File: config.mk
export PLATFORM = asap7
export DESIGN_NAME = sar_search8
export DESIGN_NICKNAME = d
export VERILOG_FILES = /design/src/rtl/sar_search8.sv
export SDC_FILE = /design/constraint.sdc
export NUM_CORES = 1
export LEC_CHECK = 0
export ABC_AREA = 1
export BUFFER_PORTS_ARGS = -buffer_cell BUFx2_ASAP7_75t_R
export CAP_MARGIN = 0
export CELL_PAD_IN_SITES_DETAIL_PLACEMENT = 0
export CELL_PAD_IN_SITES_GLOBAL_PLACEMENT = 1
export CORE_ASPECT_RATIO = 0.6
export CORE_UTILIZATION = 43
export CORNER = BC
export CTS_CLUSTER_SIZE = 25
export DETAILED_ROUTE_END_ITERATION = 10
export GPL_TIMING_DRIVEN = 0
export PLACE_DENSITY = 0.89
export SYNTH_ARGS = -nofsm -noshare
export SYNTH_HDL_FRONTEND = slang
export SYNTH_SLANG_ARGS = --single-unit
File: constraint.sdc
# times in ps, capacitances in fF
create_clock -name Clk -period 210 [get_ports Clk]
set_clock_uncertainty 5 [all_clocks]
set_input_delay 21 -clock Clk [delete_from_list [all_inputs] [get_ports Clk]]
set_output_delay 21 -clock Clk [all_outputs]
set_load 1 [all_outputs]
File: src/rtl/sar_search8.sv
// Successive-approximation controller: drives Guess into a registered comparator
// and recovers its A-side operand one bit per trial, stopping early on equality.
module sar_search8 #(
    parameter int CMP_LAT = 1
) (
    input  logic       Clk,
    input  logic       Reset,
    input  logic       Start,
    input  logic [2:0] R,
    output logic [7:0] Guess,
    output logic       Busy,
    output logic       Done,
    output logic [7:0] Result,
    output logic       Found,
    output logic [3:0] Trials,
    output logic       Error,
    output logic [1:0] dbg_state
);

    localparam int CW = (CMP_LAT > 1) ? $clog2(CMP_LAT) : 1;
    localparam logic [CW-1:0] WAIT_LAST = CW'(CMP_LAT - 1);

    typedef enum logic [1:0] {
        IDLE = 2'd0,
        WAIT = 2'd1,
        EVAL = 2'd2,
        DONE = 2'd3
    } state_t;

    state_t        state, state_nx;
    logic [2:0]    idx, idx_nx;
    logic [CW-1:0] cnt, cnt_nx;
    logic [7:0]    guess_nx, result_nx, res_new;
    logic [3:0]    trials_nx;
    logic          found_nx, error_nx, finished;

    always_ff @(posedge Clk) begin
        if (Reset) begin
            state  <= IDLE;
            idx    <= 3'd0;
            cnt    <= '0;
            Guess  <= 8'h00;
            Result <= 8'h00;
            Found  <= 1'b0;
            Trials <= 4'd0;
            Error  <= 1'b0;
        end else begin
            state  <= state_nx;
            idx    <= idx_nx;
            cnt    <= cnt_nx;
            Guess  <= guess_nx;
            Result <= result_nx;
            Found  <= found_nx;
            Trials <= trials_nx;
            Error  <= error_nx;
        end
    end

    always_comb begin
        state_nx  = state;
        idx_nx    = idx;
        cnt_nx    = cnt;
        guess_nx  = Guess;
        result_nx = Result;
        found_nx  = Found;
        trials_nx = Trials;
        error_nx  = Error;
        res_new   = Result;
        finished  = 1'b0;
        case (state)
            IDLE: begin
                if (Start) begin
                    guess_nx  = 8'h80;
                    idx_nx    = 3'd7;
                    cnt_nx    = '0;
                    result_nx = 8'h00;
                    found_nx  = 1'b0;
                    error_nx  = 1'b0;
                    trials_nx = 4'd0;
                    state_nx  = WAIT;
                end
            end
            WAIT: begin
                if (cnt == WAIT_LAST) begin
                    cnt_nx   = '0;
                    state_nx = EVAL;
                end else begin
                    cnt_nx = cnt + 1'b1;
                end
            end
            EVAL: begin
                trials_nx = Trials + 4'd1;
                case (R)
                    3'b010: begin
                        res_new  = Guess;
                        found_nx = 1'b1;
                        finished = 1'b1;
                    end
                    3'b100: res_new = Guess;
                    3'b001: res_new = Result;
                    default: begin
                        res_new  = 8'h00;
                        error_nx = 1'b1;
                        finished = 1'b1;
                    end
                endcase
                result_nx = res_new;
                // The last bit has been decided once idx reaches 0, equality or not.
                if (finished || idx == 3'd0) begin
                    guess_nx = 8'h00;
                    state_nx = DONE;
                end else begin
                    idx_nx   = idx - 3'd1;
                    guess_nx = res_new | (8'h01 << (idx - 3'd1));
                    state_nx = WAIT;
                end
            end
            DONE: state_nx = IDLE;
            default: state_nx = IDLE;
        endcase
    end

    assign Busy      = (state == WAIT) || (state == EVAL);
    assign Done      = (state == DONE);
    assign dbg_state = state;

endmodule

=== Word-level counts from Yosys, hierarchy flattened ===
Index checks and enable logic that the tools add are counted.

* Output and inout bits: 26
* Memories: 0
* Memory bits (writable): 0
* Latch bits: 0
* Register bits: 28
* ROM bits: 0

* Bitwise gates (word level): 1
* Div/mod/pow operators: 0
* Reduce and logical (&&, ||, !) cells: 15
* $lt $le $gt $ge: 0
* Equal/unequal tests: 11
* $add $sub $neg: 3
* Multipliers: 0
* Shifts and indexed selects: 1
* Mux-type cells: 25

{| class="wikitable"
|+ Operator list
! cell !! number
|-
| 8-bit case mux with 2 select lines || 3
|-
| 8-bit 2-to-1 mux || 4
|-
| 3-bit AND reduction || 3
|-
| 2-bit != test (second input constant) || 4
|-
| 8-bit bitwise OR || 1
|-
| 2-bit case mux with 4 select lines || 1
|-
| 4-bit case mux with 2 select lines || 1
|-
| 1-bit by 3-bit << shifter with 8-bit output (first input constant) || 1
|-
| 1-bit 2-to-1 mux || 6
|-
| 2-bit 2-to-1 mux || 3
|-
| 3-bit 2-to-1 mux || 2
|-
| 1-bit case mux with 2 select lines || 3
|-
| 3-bit case mux with 2 select lines || 1
|-
| 2-bit AND reduction || 3
|-
| 4-bit by 1-bit adder with 4-bit output (second input constant) || 1
|-
| 2-bit equality test (second input constant) || 2
|-
| 4-bit 2-to-1 mux || 1
|-
| 2-bit nonzero test || 2
|-
| 2-bit OR reduction || 2
|-
| 3-bit by 1-bit equality test with 1-bit output (second input constant) || 1
|-
| 3-bit by 2-bit equality test with 1-bit output (second input constant) || 1
|-
| 3-bit equality test (second input constant) || 1
|-
| 3-bit logical NOT || 1
|-
| 3-bit OR reduction || 1
|-
| other kinds (6) || 7
|}

=== Depth between registers and ports, before layout ===
Gate-level depths: netlist of run 1.

* Depth in word-level cells: 7
* Mapped depth: 7
* Mapped depth without buffers: 7

=== Worst setup path after synthesis of run 1 ===
OpenSTA, ideal clock, no wires.

* Path type: reg-to-reg
* Start: reg state[0] (netlist: dbg_state[0])
* End: reg idx[1]
* Path slack: 43.5 ps
* Library setup time: 15.4 ps
* Arrival time: 146.1 ps
* Cell stages (with the launch flop): 8
* Path through: DFFHQNx1 > INVx2 > NOR2x2 > INVx3 > NOR2x2 > INVx4 > OAI21x1 > NOR2x2

* Cells in the longest elaborated chain, start to end: 3
* Elaborated cells between the ends (all ways): 7

{| class="wikitable"
|+ Ends and longest elaborated chain
! item !! line !! source
|-
| start, declared || 30 || <nowiki>state_t state, state_nx;</nowiki>
|-
| start signal, assigned || 48 || <nowiki>state <= state_nx;</nowiki>
|-
| 2-bit equality test / 2-bit logical NOT (equally long branches) || 70 || <nowiki>case (state)</nowiki>
|-
| 2-bit != test (no line) / 2-bit nonzero test (equally long branches) || - ||
|-
| 3-bit AND reduction (no line) || - ||
|-
| end signal, assigned || 49 || <nowiki>idx <= idx_nx;</nowiki>
|-
| end, declared || 31 || <nowiki>logic [2:0] idx, idx_nx;</nowiki>
|}

Several ways; a longest one is shown, not always the timed one.
A chain may end at the register's enable or synchronous reset.

=== Final worst setup path of run 1 ===
* Start: reg state[1] (netlist: dbg_state[1])
* End: out Busy

* Cells in the longest elaborated chain, start to end: 2
* Elaborated cells between the ends (all ways): 3

{| class="wikitable"
|+ Ends and longest elaborated chain
! item !! line !! source
|-
| 2-bit by 1-bit equality test with 1-bit output / 2-bit equality test (equally long branches) || 123 || <nowiki>assign Busy = (state == WAIT) || (state == EVAL);</nowiki>
|-
| 1-bit logical OR * || 123 ||
|-
| end, declared || 11 || <nowiki>output logic Busy,</nowiki>
|}

Mark *: on every way between the ends. The rest lies on a longest branch, timed or not.

==> results of run 1 <==
stage by stage:
step | utilization, % | std cells
after floorplan | - | 196
after global placement | 52.5 | 266
after detailed placement | 52.5 | 266
after CTS | 53.1 | 270
after global routing | 53.8 | 274
final | 53.8 | 274
registers in the layout, summed over array words and instances (netlist names):
name,count
Error,1
Found,1
Guess,8
Result,8
Trials,4
dbg_state,2
idx,3
cell usage in the layout, fill, tap and decap left out, types with 7 or more instances in the layout:
master,netlist,final
INVx1_ASAP7_75t_R,30,30
NAND2x1_ASAP7_75t_R,39,39
AOI21x1_ASAP7_75t_R,21,21
BUFx2_ASAP7_75t_R,4,38
AO21x1_ASAP7_75t_R,7,7
OAI21x1_ASAP7_75t_R,21,21
NOR2x1_ASAP7_75t_R,13,13
AND3x1_ASAP7_75t_R,8,8
DFFHQNx1_ASAP7_75t_R,27,26
what timing repair did:
item / in CTS / in global routing
endpoints found under the hold margin: 1 / 0
setup buffers: 0 / 4
hold buffers: 1 / 0
pin swaps: 0 / 1
endpoints found under the setup margin: 1 / 1
resized for setup: 1 / 0
cell families after synthesis:
logic type / count (synthesis) / synth area share, %
xor+xnor: 1 / 0.685
flops: 27 / 33.6
compound gates: 54 / 26.2
simple gates: 73 / 30.1
buf+inv: 41 / 9.46
final cells by class:
type                       instances  area share, %
multi-input combinational        128           48.6
sequential                        27           28.7
timing repair buffer              35           9.51
inverter                          35           6.16
tap                               40           4.25
buffer                             5           1.65
clock buffer                       4           1.06
worst max-delay path: cells and delay by family, from the launching register on:
family	cells	cell delay, ps
buffers and inverters	2	38
flip-flops	1	59
AND/OR/NAND/NOR	2	32
path summary, 6_finish.rpt:
path,endpoint,slack [ps],depth (start not counted)
max,Busy,15,4
min,Trials[3]$_SDFFE_PP0P_,8,4
max reg2reg,idx[1]$_SDFFE_PP0P_,24,7
min reg2reg,Trials[3]$_SDFFE_PP0P_,41,2
layer usage:
layer	vias to the layer above	wire length [µm]	share of wire (%)
M6	0	0	0
M1	691	-	-
M4	16	39	8.8
M3	88	184	42
M7	-	0	0
M5	0	11	2.5
M2	914	206	47
report_power, final:
group          leakage (nW)  switching [mW]  internal [mW]
sequential             4.46         0.00900          0.203
combinational          11.9          0.0651         0.0383
clock                 0.174          0.0593         0.0257
total                  16.6           0.133          0.267
==> results.toml, run 1 <==
[cells_and_area]
diodes = 0
filler_cell_count = 307
multi_input_area_um2 = 13.3
seqCellArea_um2 = 7.89
num-nets-final = 241
fin_area_um2 = 27.4
syn2layout_area_growth_pct = 17.1
drive_gt1_share_pct = 27.8

[grt]
grt_busiest_layer = "M2"
global_route.usage.m2_pct = 16.4
grt_util_all_layers_pct = 6.37
grt_pass1_wl_um = 721
use_m3_pct = 11.0
grt_start_max_net_pins = 17
groute.layer.m4.usage_pct = 2.76
grt_pass1_vias = 1536
overflow = 0

[clock_network]
root_buffer = "BUFx2_ASAP7_75t_R"
cts_buffers = 3
clkSinkCount = 27
clock_tree_from_tritoncts = "done"
h_tree_depth = 1
cts_buffer_depth = 2
clk_pin_slew_worst_paths_ps = 35
worstSkewPairLatency_ps = 39

[floorplan]
starting_density_pct = 45.9
placement_rows = 20
io_pins = 32
fp.dieArea_um2 = 89.0
die_w_um = 11.5
core_area_um2 = 51.0
fp.dieH_um = 7.72

[logic_synthesis]
synth_most_common_cell = "NAND2x1_ASAP7_75t_R"
register_area_share_after_synthesis_pct = 33.6
synth.ff_latch_count = 27
synthDistinctLibCells = 26
yosys-top-cells-area = "DFFHQNx1_ASAP7_75t_R 34%, NAND2x1_ASAP7_75t_R 15%, AOI21x1_ASAP7_75t_R 10%"
synth_warnings = 1
post_synth_instance_area_um2 = 23.4
post_synth.cell_area_avg_um2 = 0.120
asyncSetResetFlopFracSynth_pct = 0
synth.top_cell.area_share_pct = 33.6
yosys-top-cells-count = "39 x NAND2x1_ASAP7_75t_R, 30 x INVx1_ASAP7_75t_R, 27 x DFFHQNx1_ASAP7_75t_R, 21 x AOI21x1_ASAP7_75t_R, 21 x OAI21x1_ASAP7_75t_R"
synth_fp_nets = 202
synth_ff_type = "DFFHQNx1_ASAP7_75t_R"
syn_inst = 196
synth_top_area_cell = "DFFHQNx1_ASAP7_75t_R"

[placed_design]
place_area_um2 = 26.8
post_dp_hpwl_um = 344
detailedPlace.worstSlack_ps = 31.5
routabilityCongestion = 0.519
io_buffer_count = 30

[pwr]
leakage_nw = 16.6
ir_worst_vdd_uv = 4590
power.density_cell_area_nw_per_um2 = 14600
power.total_uw = 400

[timing]
transition_time_at_the_pin_with_the_least_slew_margin_ps = 77.1
finalSetupTns_ps = 0
timing.max_slew.rel_slack_pct = 75.9
drv_slew = 0
rsz0062_at_grt = "no"
finalSetupViolations = 0
period_needed_ps = 195
period_share_pct = 92.6
worst_slack_ps = 15.5
final.hold.worst_slack_ps = 7.56
max_clock_freq_mhz = 5140
hold_viol = 0

[drt]
detail_route.drc_violations = 0
drt_pre_antenna_iters = 2
detail_route.wirelength_um = 442
post_drt_wl_per_cell_um = 1.61
drt-vias-per-instance = 6.24
initial_detailed_routing_violation_count = 5
count_of_nets_left_with_antenna_violations_after_detail_routing = 0
num_vias = 1709

[worst_hold_path]
hold_path.startpoint = "Reset"
hold_class = "in2reg"

[critical_path]
critPathRequiredTime_ps = 184
cp_data_arrival_time_ps = 169
setup.worst_path.class = "reg2out"
worst_setup_path_end_kind = "output port"
regToRegStartpoint = "dbg_state[0]$_SDFFE_PP0P_"
critical_path.max_stage_delay_ps = 59
worst_setup_path_startpoint = "dbg_state[1]$_SDFFE_PP0P_"
critical_path.max_fanout = 5
crit_chain = "INVx1 > NOR2x1 > OR2x2 > BUFx2"
startpoint_type = "flip-flop"
crit_path_top_delay_cell = "DFFHQNx1_ASAP7_75t_R"

[run]
max_cap_viol_count = 0

[status]
outcome = "finished, final reports clean"
No activity file was read; power rests on OpenSTA's default activity.
==> run 2: changes to the inputs <==
--- a/config.mk
+++ b/config.mk
@@ -17,6 +17,7 @@
 export DETAILED_ROUTE_END_ITERATION = 10
 export GPL_TIMING_DRIVEN = 0
 export PLACE_DENSITY = 0.89
+export REMOVE_ABC_BUFFERS = 1
 export SYNTH_ARGS = -nofsm -noshare
 export SYNTH_HDL_FRONTEND = slang
 export SYNTH_SLANG_ARGS = --single-unit
==> run 2 against run 1 <==
Compared with the run above: first-iteration DRC count up 80%; global-route usage about the same; critical path type unchanged; power up 7.7%.
==> results.toml, run 2 (synthesized netlist as in run 1, its figures left out) <==
[pwr]
ir_worst_vdd_uv = 5230
leakage_nw = 16.8
share_seq_of_total_power_pct = 49.1
internal-power_uw = 295
switching_share_pct = 31.5
clock_power_share_pct = 26.3
power.total_uw = 431
combinational_power_share_pct = 24.7
power.density_cell_area_nw_per_um2 = 15600
netSwitchingPower_uw = 136

[timing]
drv_slew = 0
period_share_pct = 91.1
worst_slack_ps = 18.7
hold_viol = 0
period_needed_ps = 191
rsz0062_at_grt = "no"
transition_time_at_the_pin_with_the_least_slew_margin_ps = 97.7
max_clock_freq_mhz = 5230
timing.max_slew.rel_slack_pct = 69.5
finalSetupViolations = 0

[grt]
grt_pass1_wl_um = 725
grt_pass1_vias = 1536
grt_start_max_net_pins = 23
overflow = 0
grt_util_all_layers_pct = 6.42

[clock_network]
cts_buffer_depth = 2
clock_tree_from_tritoncts = "done"
clkSinkCount = 27
worstSkewPairLatency_ps = 39
h_tree_depth = 1
root_buffer = "BUFx2_ASAP7_75t_R"
clk_pin_slew_worst_paths_ps = 34
cts_buffers = 3

[drt]
m4RoutedLength_um = 40
detail_route.drc_violations = 0
drt-vias-per-instance = 6.09
wirelength_m2_um = 207
num_vias = 1663
count_of_nets_left_with_antenna_violations_after_detail_routing = 0
post_drt_wl_per_cell_um = 1.62
initial_detailed_routing_violation_count = 9
wl_m3_um = 179
detail_route.wirelength_um = 441
drt_pre_antenna_iters = 2

[floorplan]
starting_density_pct = 45.9
die_w_um = 11.5
io_pins = 32
fp.dieH_um = 7.72
core_area_um2 = 51.0
fp.dieArea_um2 = 89.0
placement_rows = 20

[placed_design]
detailedPlace.worstSlack_ps = -26.3
place_area_um2 = 26.3
place_inst = 261
routabilityCongestion = 0.488
io_buffer_count = 31
post_dp_hpwl_um = 313

[critical_path]
regToRegStartpoint = "dbg_state[0]$_SDFFE_PP0P_"
path_delay_family = "flip-flops"
rr_worst_depth = 8
cp_data_arrival_time_ps = 165
critPathBufInv = 2
worst_setup_path_end_kind = "output port"
r2r_end = "Guess[3]$_SDFFE_PP0P_"
critical_path.max_stage_delay_ps = 57
setup.worst_path.class = "reg2out"
critical_path.max_fanout = 5
crit_chain = "INVx1 > NOR2x1 > OR2x2 > BUFx2"
startpoint_type = "flip-flop"
critPathRequiredTime_ps = 184
crit_path_top_delay_cell = "DFFHQNx1_ASAP7_75t_R"
worst-r2r-setup-slack_ps = 25

[cells_and_area]
fin_area_um2 = 27.6
num-nets-final = 240
drive_gt1_share_pct = 26.6
layout_commonest_cell = "NAND2x1_ASAP7_75t_R"
reg_top3 = "Guess: 8 flops, Result: 8 flops, Trials: 4 flops"
layout_common_cells = "39 x NAND2x1_ASAP7_75t_R, 34 x BUFx2_ASAP7_75t_R, 30 x INVx1_ASAP7_75t_R"
syn2layout_area_growth_pct = 17.8
diodes = 0
postLayoutCoreUtil_pct = 54.1
fin_cells = 273
filler_cell_count = 319

[worst_hold_path]
hold_class = "in2reg"
whs_path_depth = 2
whs_endpoint = "Result[0]$_SDFFE_PP0P_"
hold_path.startpoint = "Reset"

[run]
max_cap_viol_count = 0

[status]
outcome = "finished, final reports clean"
run 2: per-stage QoR:
stage | hold slack [ps] | setup TNS [ps]
after floorplan | 10.7 | -3.76
after global placement | 40.6 | -86.5
after detailed placement | 40.7 | -88.2
after CTS | 10.3 | 0
after global routing | 11.7 | 0
final | 11.0 | 0
run 2: timing repair:
action | 4_1_cts | 5_1_grt
resized for setup | 0 | 0
setup buffers | 7 | 0
hold buffers | 0 | 0
hold endpoints to repair | 0 | 0
setup endpoints to repair | 7 | 0
run 2: per-layer routing:
metal	global-route usage, %	vias up	share of wire [%]
M1	-	690	-
M5	1.27	0	2.9
M6	0	0	0
M2	16.6	860	47
M7	0	-	0
M4	2.54	19	9.1
M3	11.0	94	41
run 2: power by group through the flow:
stage | logic, mW | clock network (mW) | registers, mW
floorplan | 0.0741 | 0 | 0.218
global placement | 0.0954 | 0 | 0.219
detailed placement | 0.0956 | 0 | 0.219
CTS | 0.106 | 0.115 | 0.211
global route | 0.111 | 0.120 | 0.212
finish | 0.106 | 0.113 | 0.211
run 2: area by class of cell:
cell class              instances  area, µm²  share of cell area (%)
multi-input cells             129       13.4                    48.7
flip-flops and latches         27       7.87                    28.5
repair buffers                 38       2.99                    10.8
inverters                      35       1.69                    6.13
well taps                      40       1.17                    4.23
clock buffers                   4      0.452                    1.64
run 2: worst max-delay path by stage:
| stage | startpoint | end | slack, ps | cells after the start |
|---|---|---|---|---|
| after floorplan | dbg_state[0]$_SDFFE_PP0P_ | idx[2]$_SDFFE_PP0P_ | -4 | 6 |
| after global placement | dbg_state[0]$_SDFFE_PP0P_ | idx[2]$_SDFFE_PP0P_ | -26 | 6 |
| after detailed placement | dbg_state[0]$_SDFFE_PP0P_ | idx[2]$_SDFFE_PP0P_ | -26 | 6 |
| after CTS | dbg_state[1]$_SDFFE_PP0P_ | Busy | 18 | 4 |
| after global routing | dbg_state[1]$_SDFFE_PP0P_ | Busy | 13 | 4 |
| final | dbg_state[1]$_SDFFE_PP0P_ | Busy | 19 | 4 |
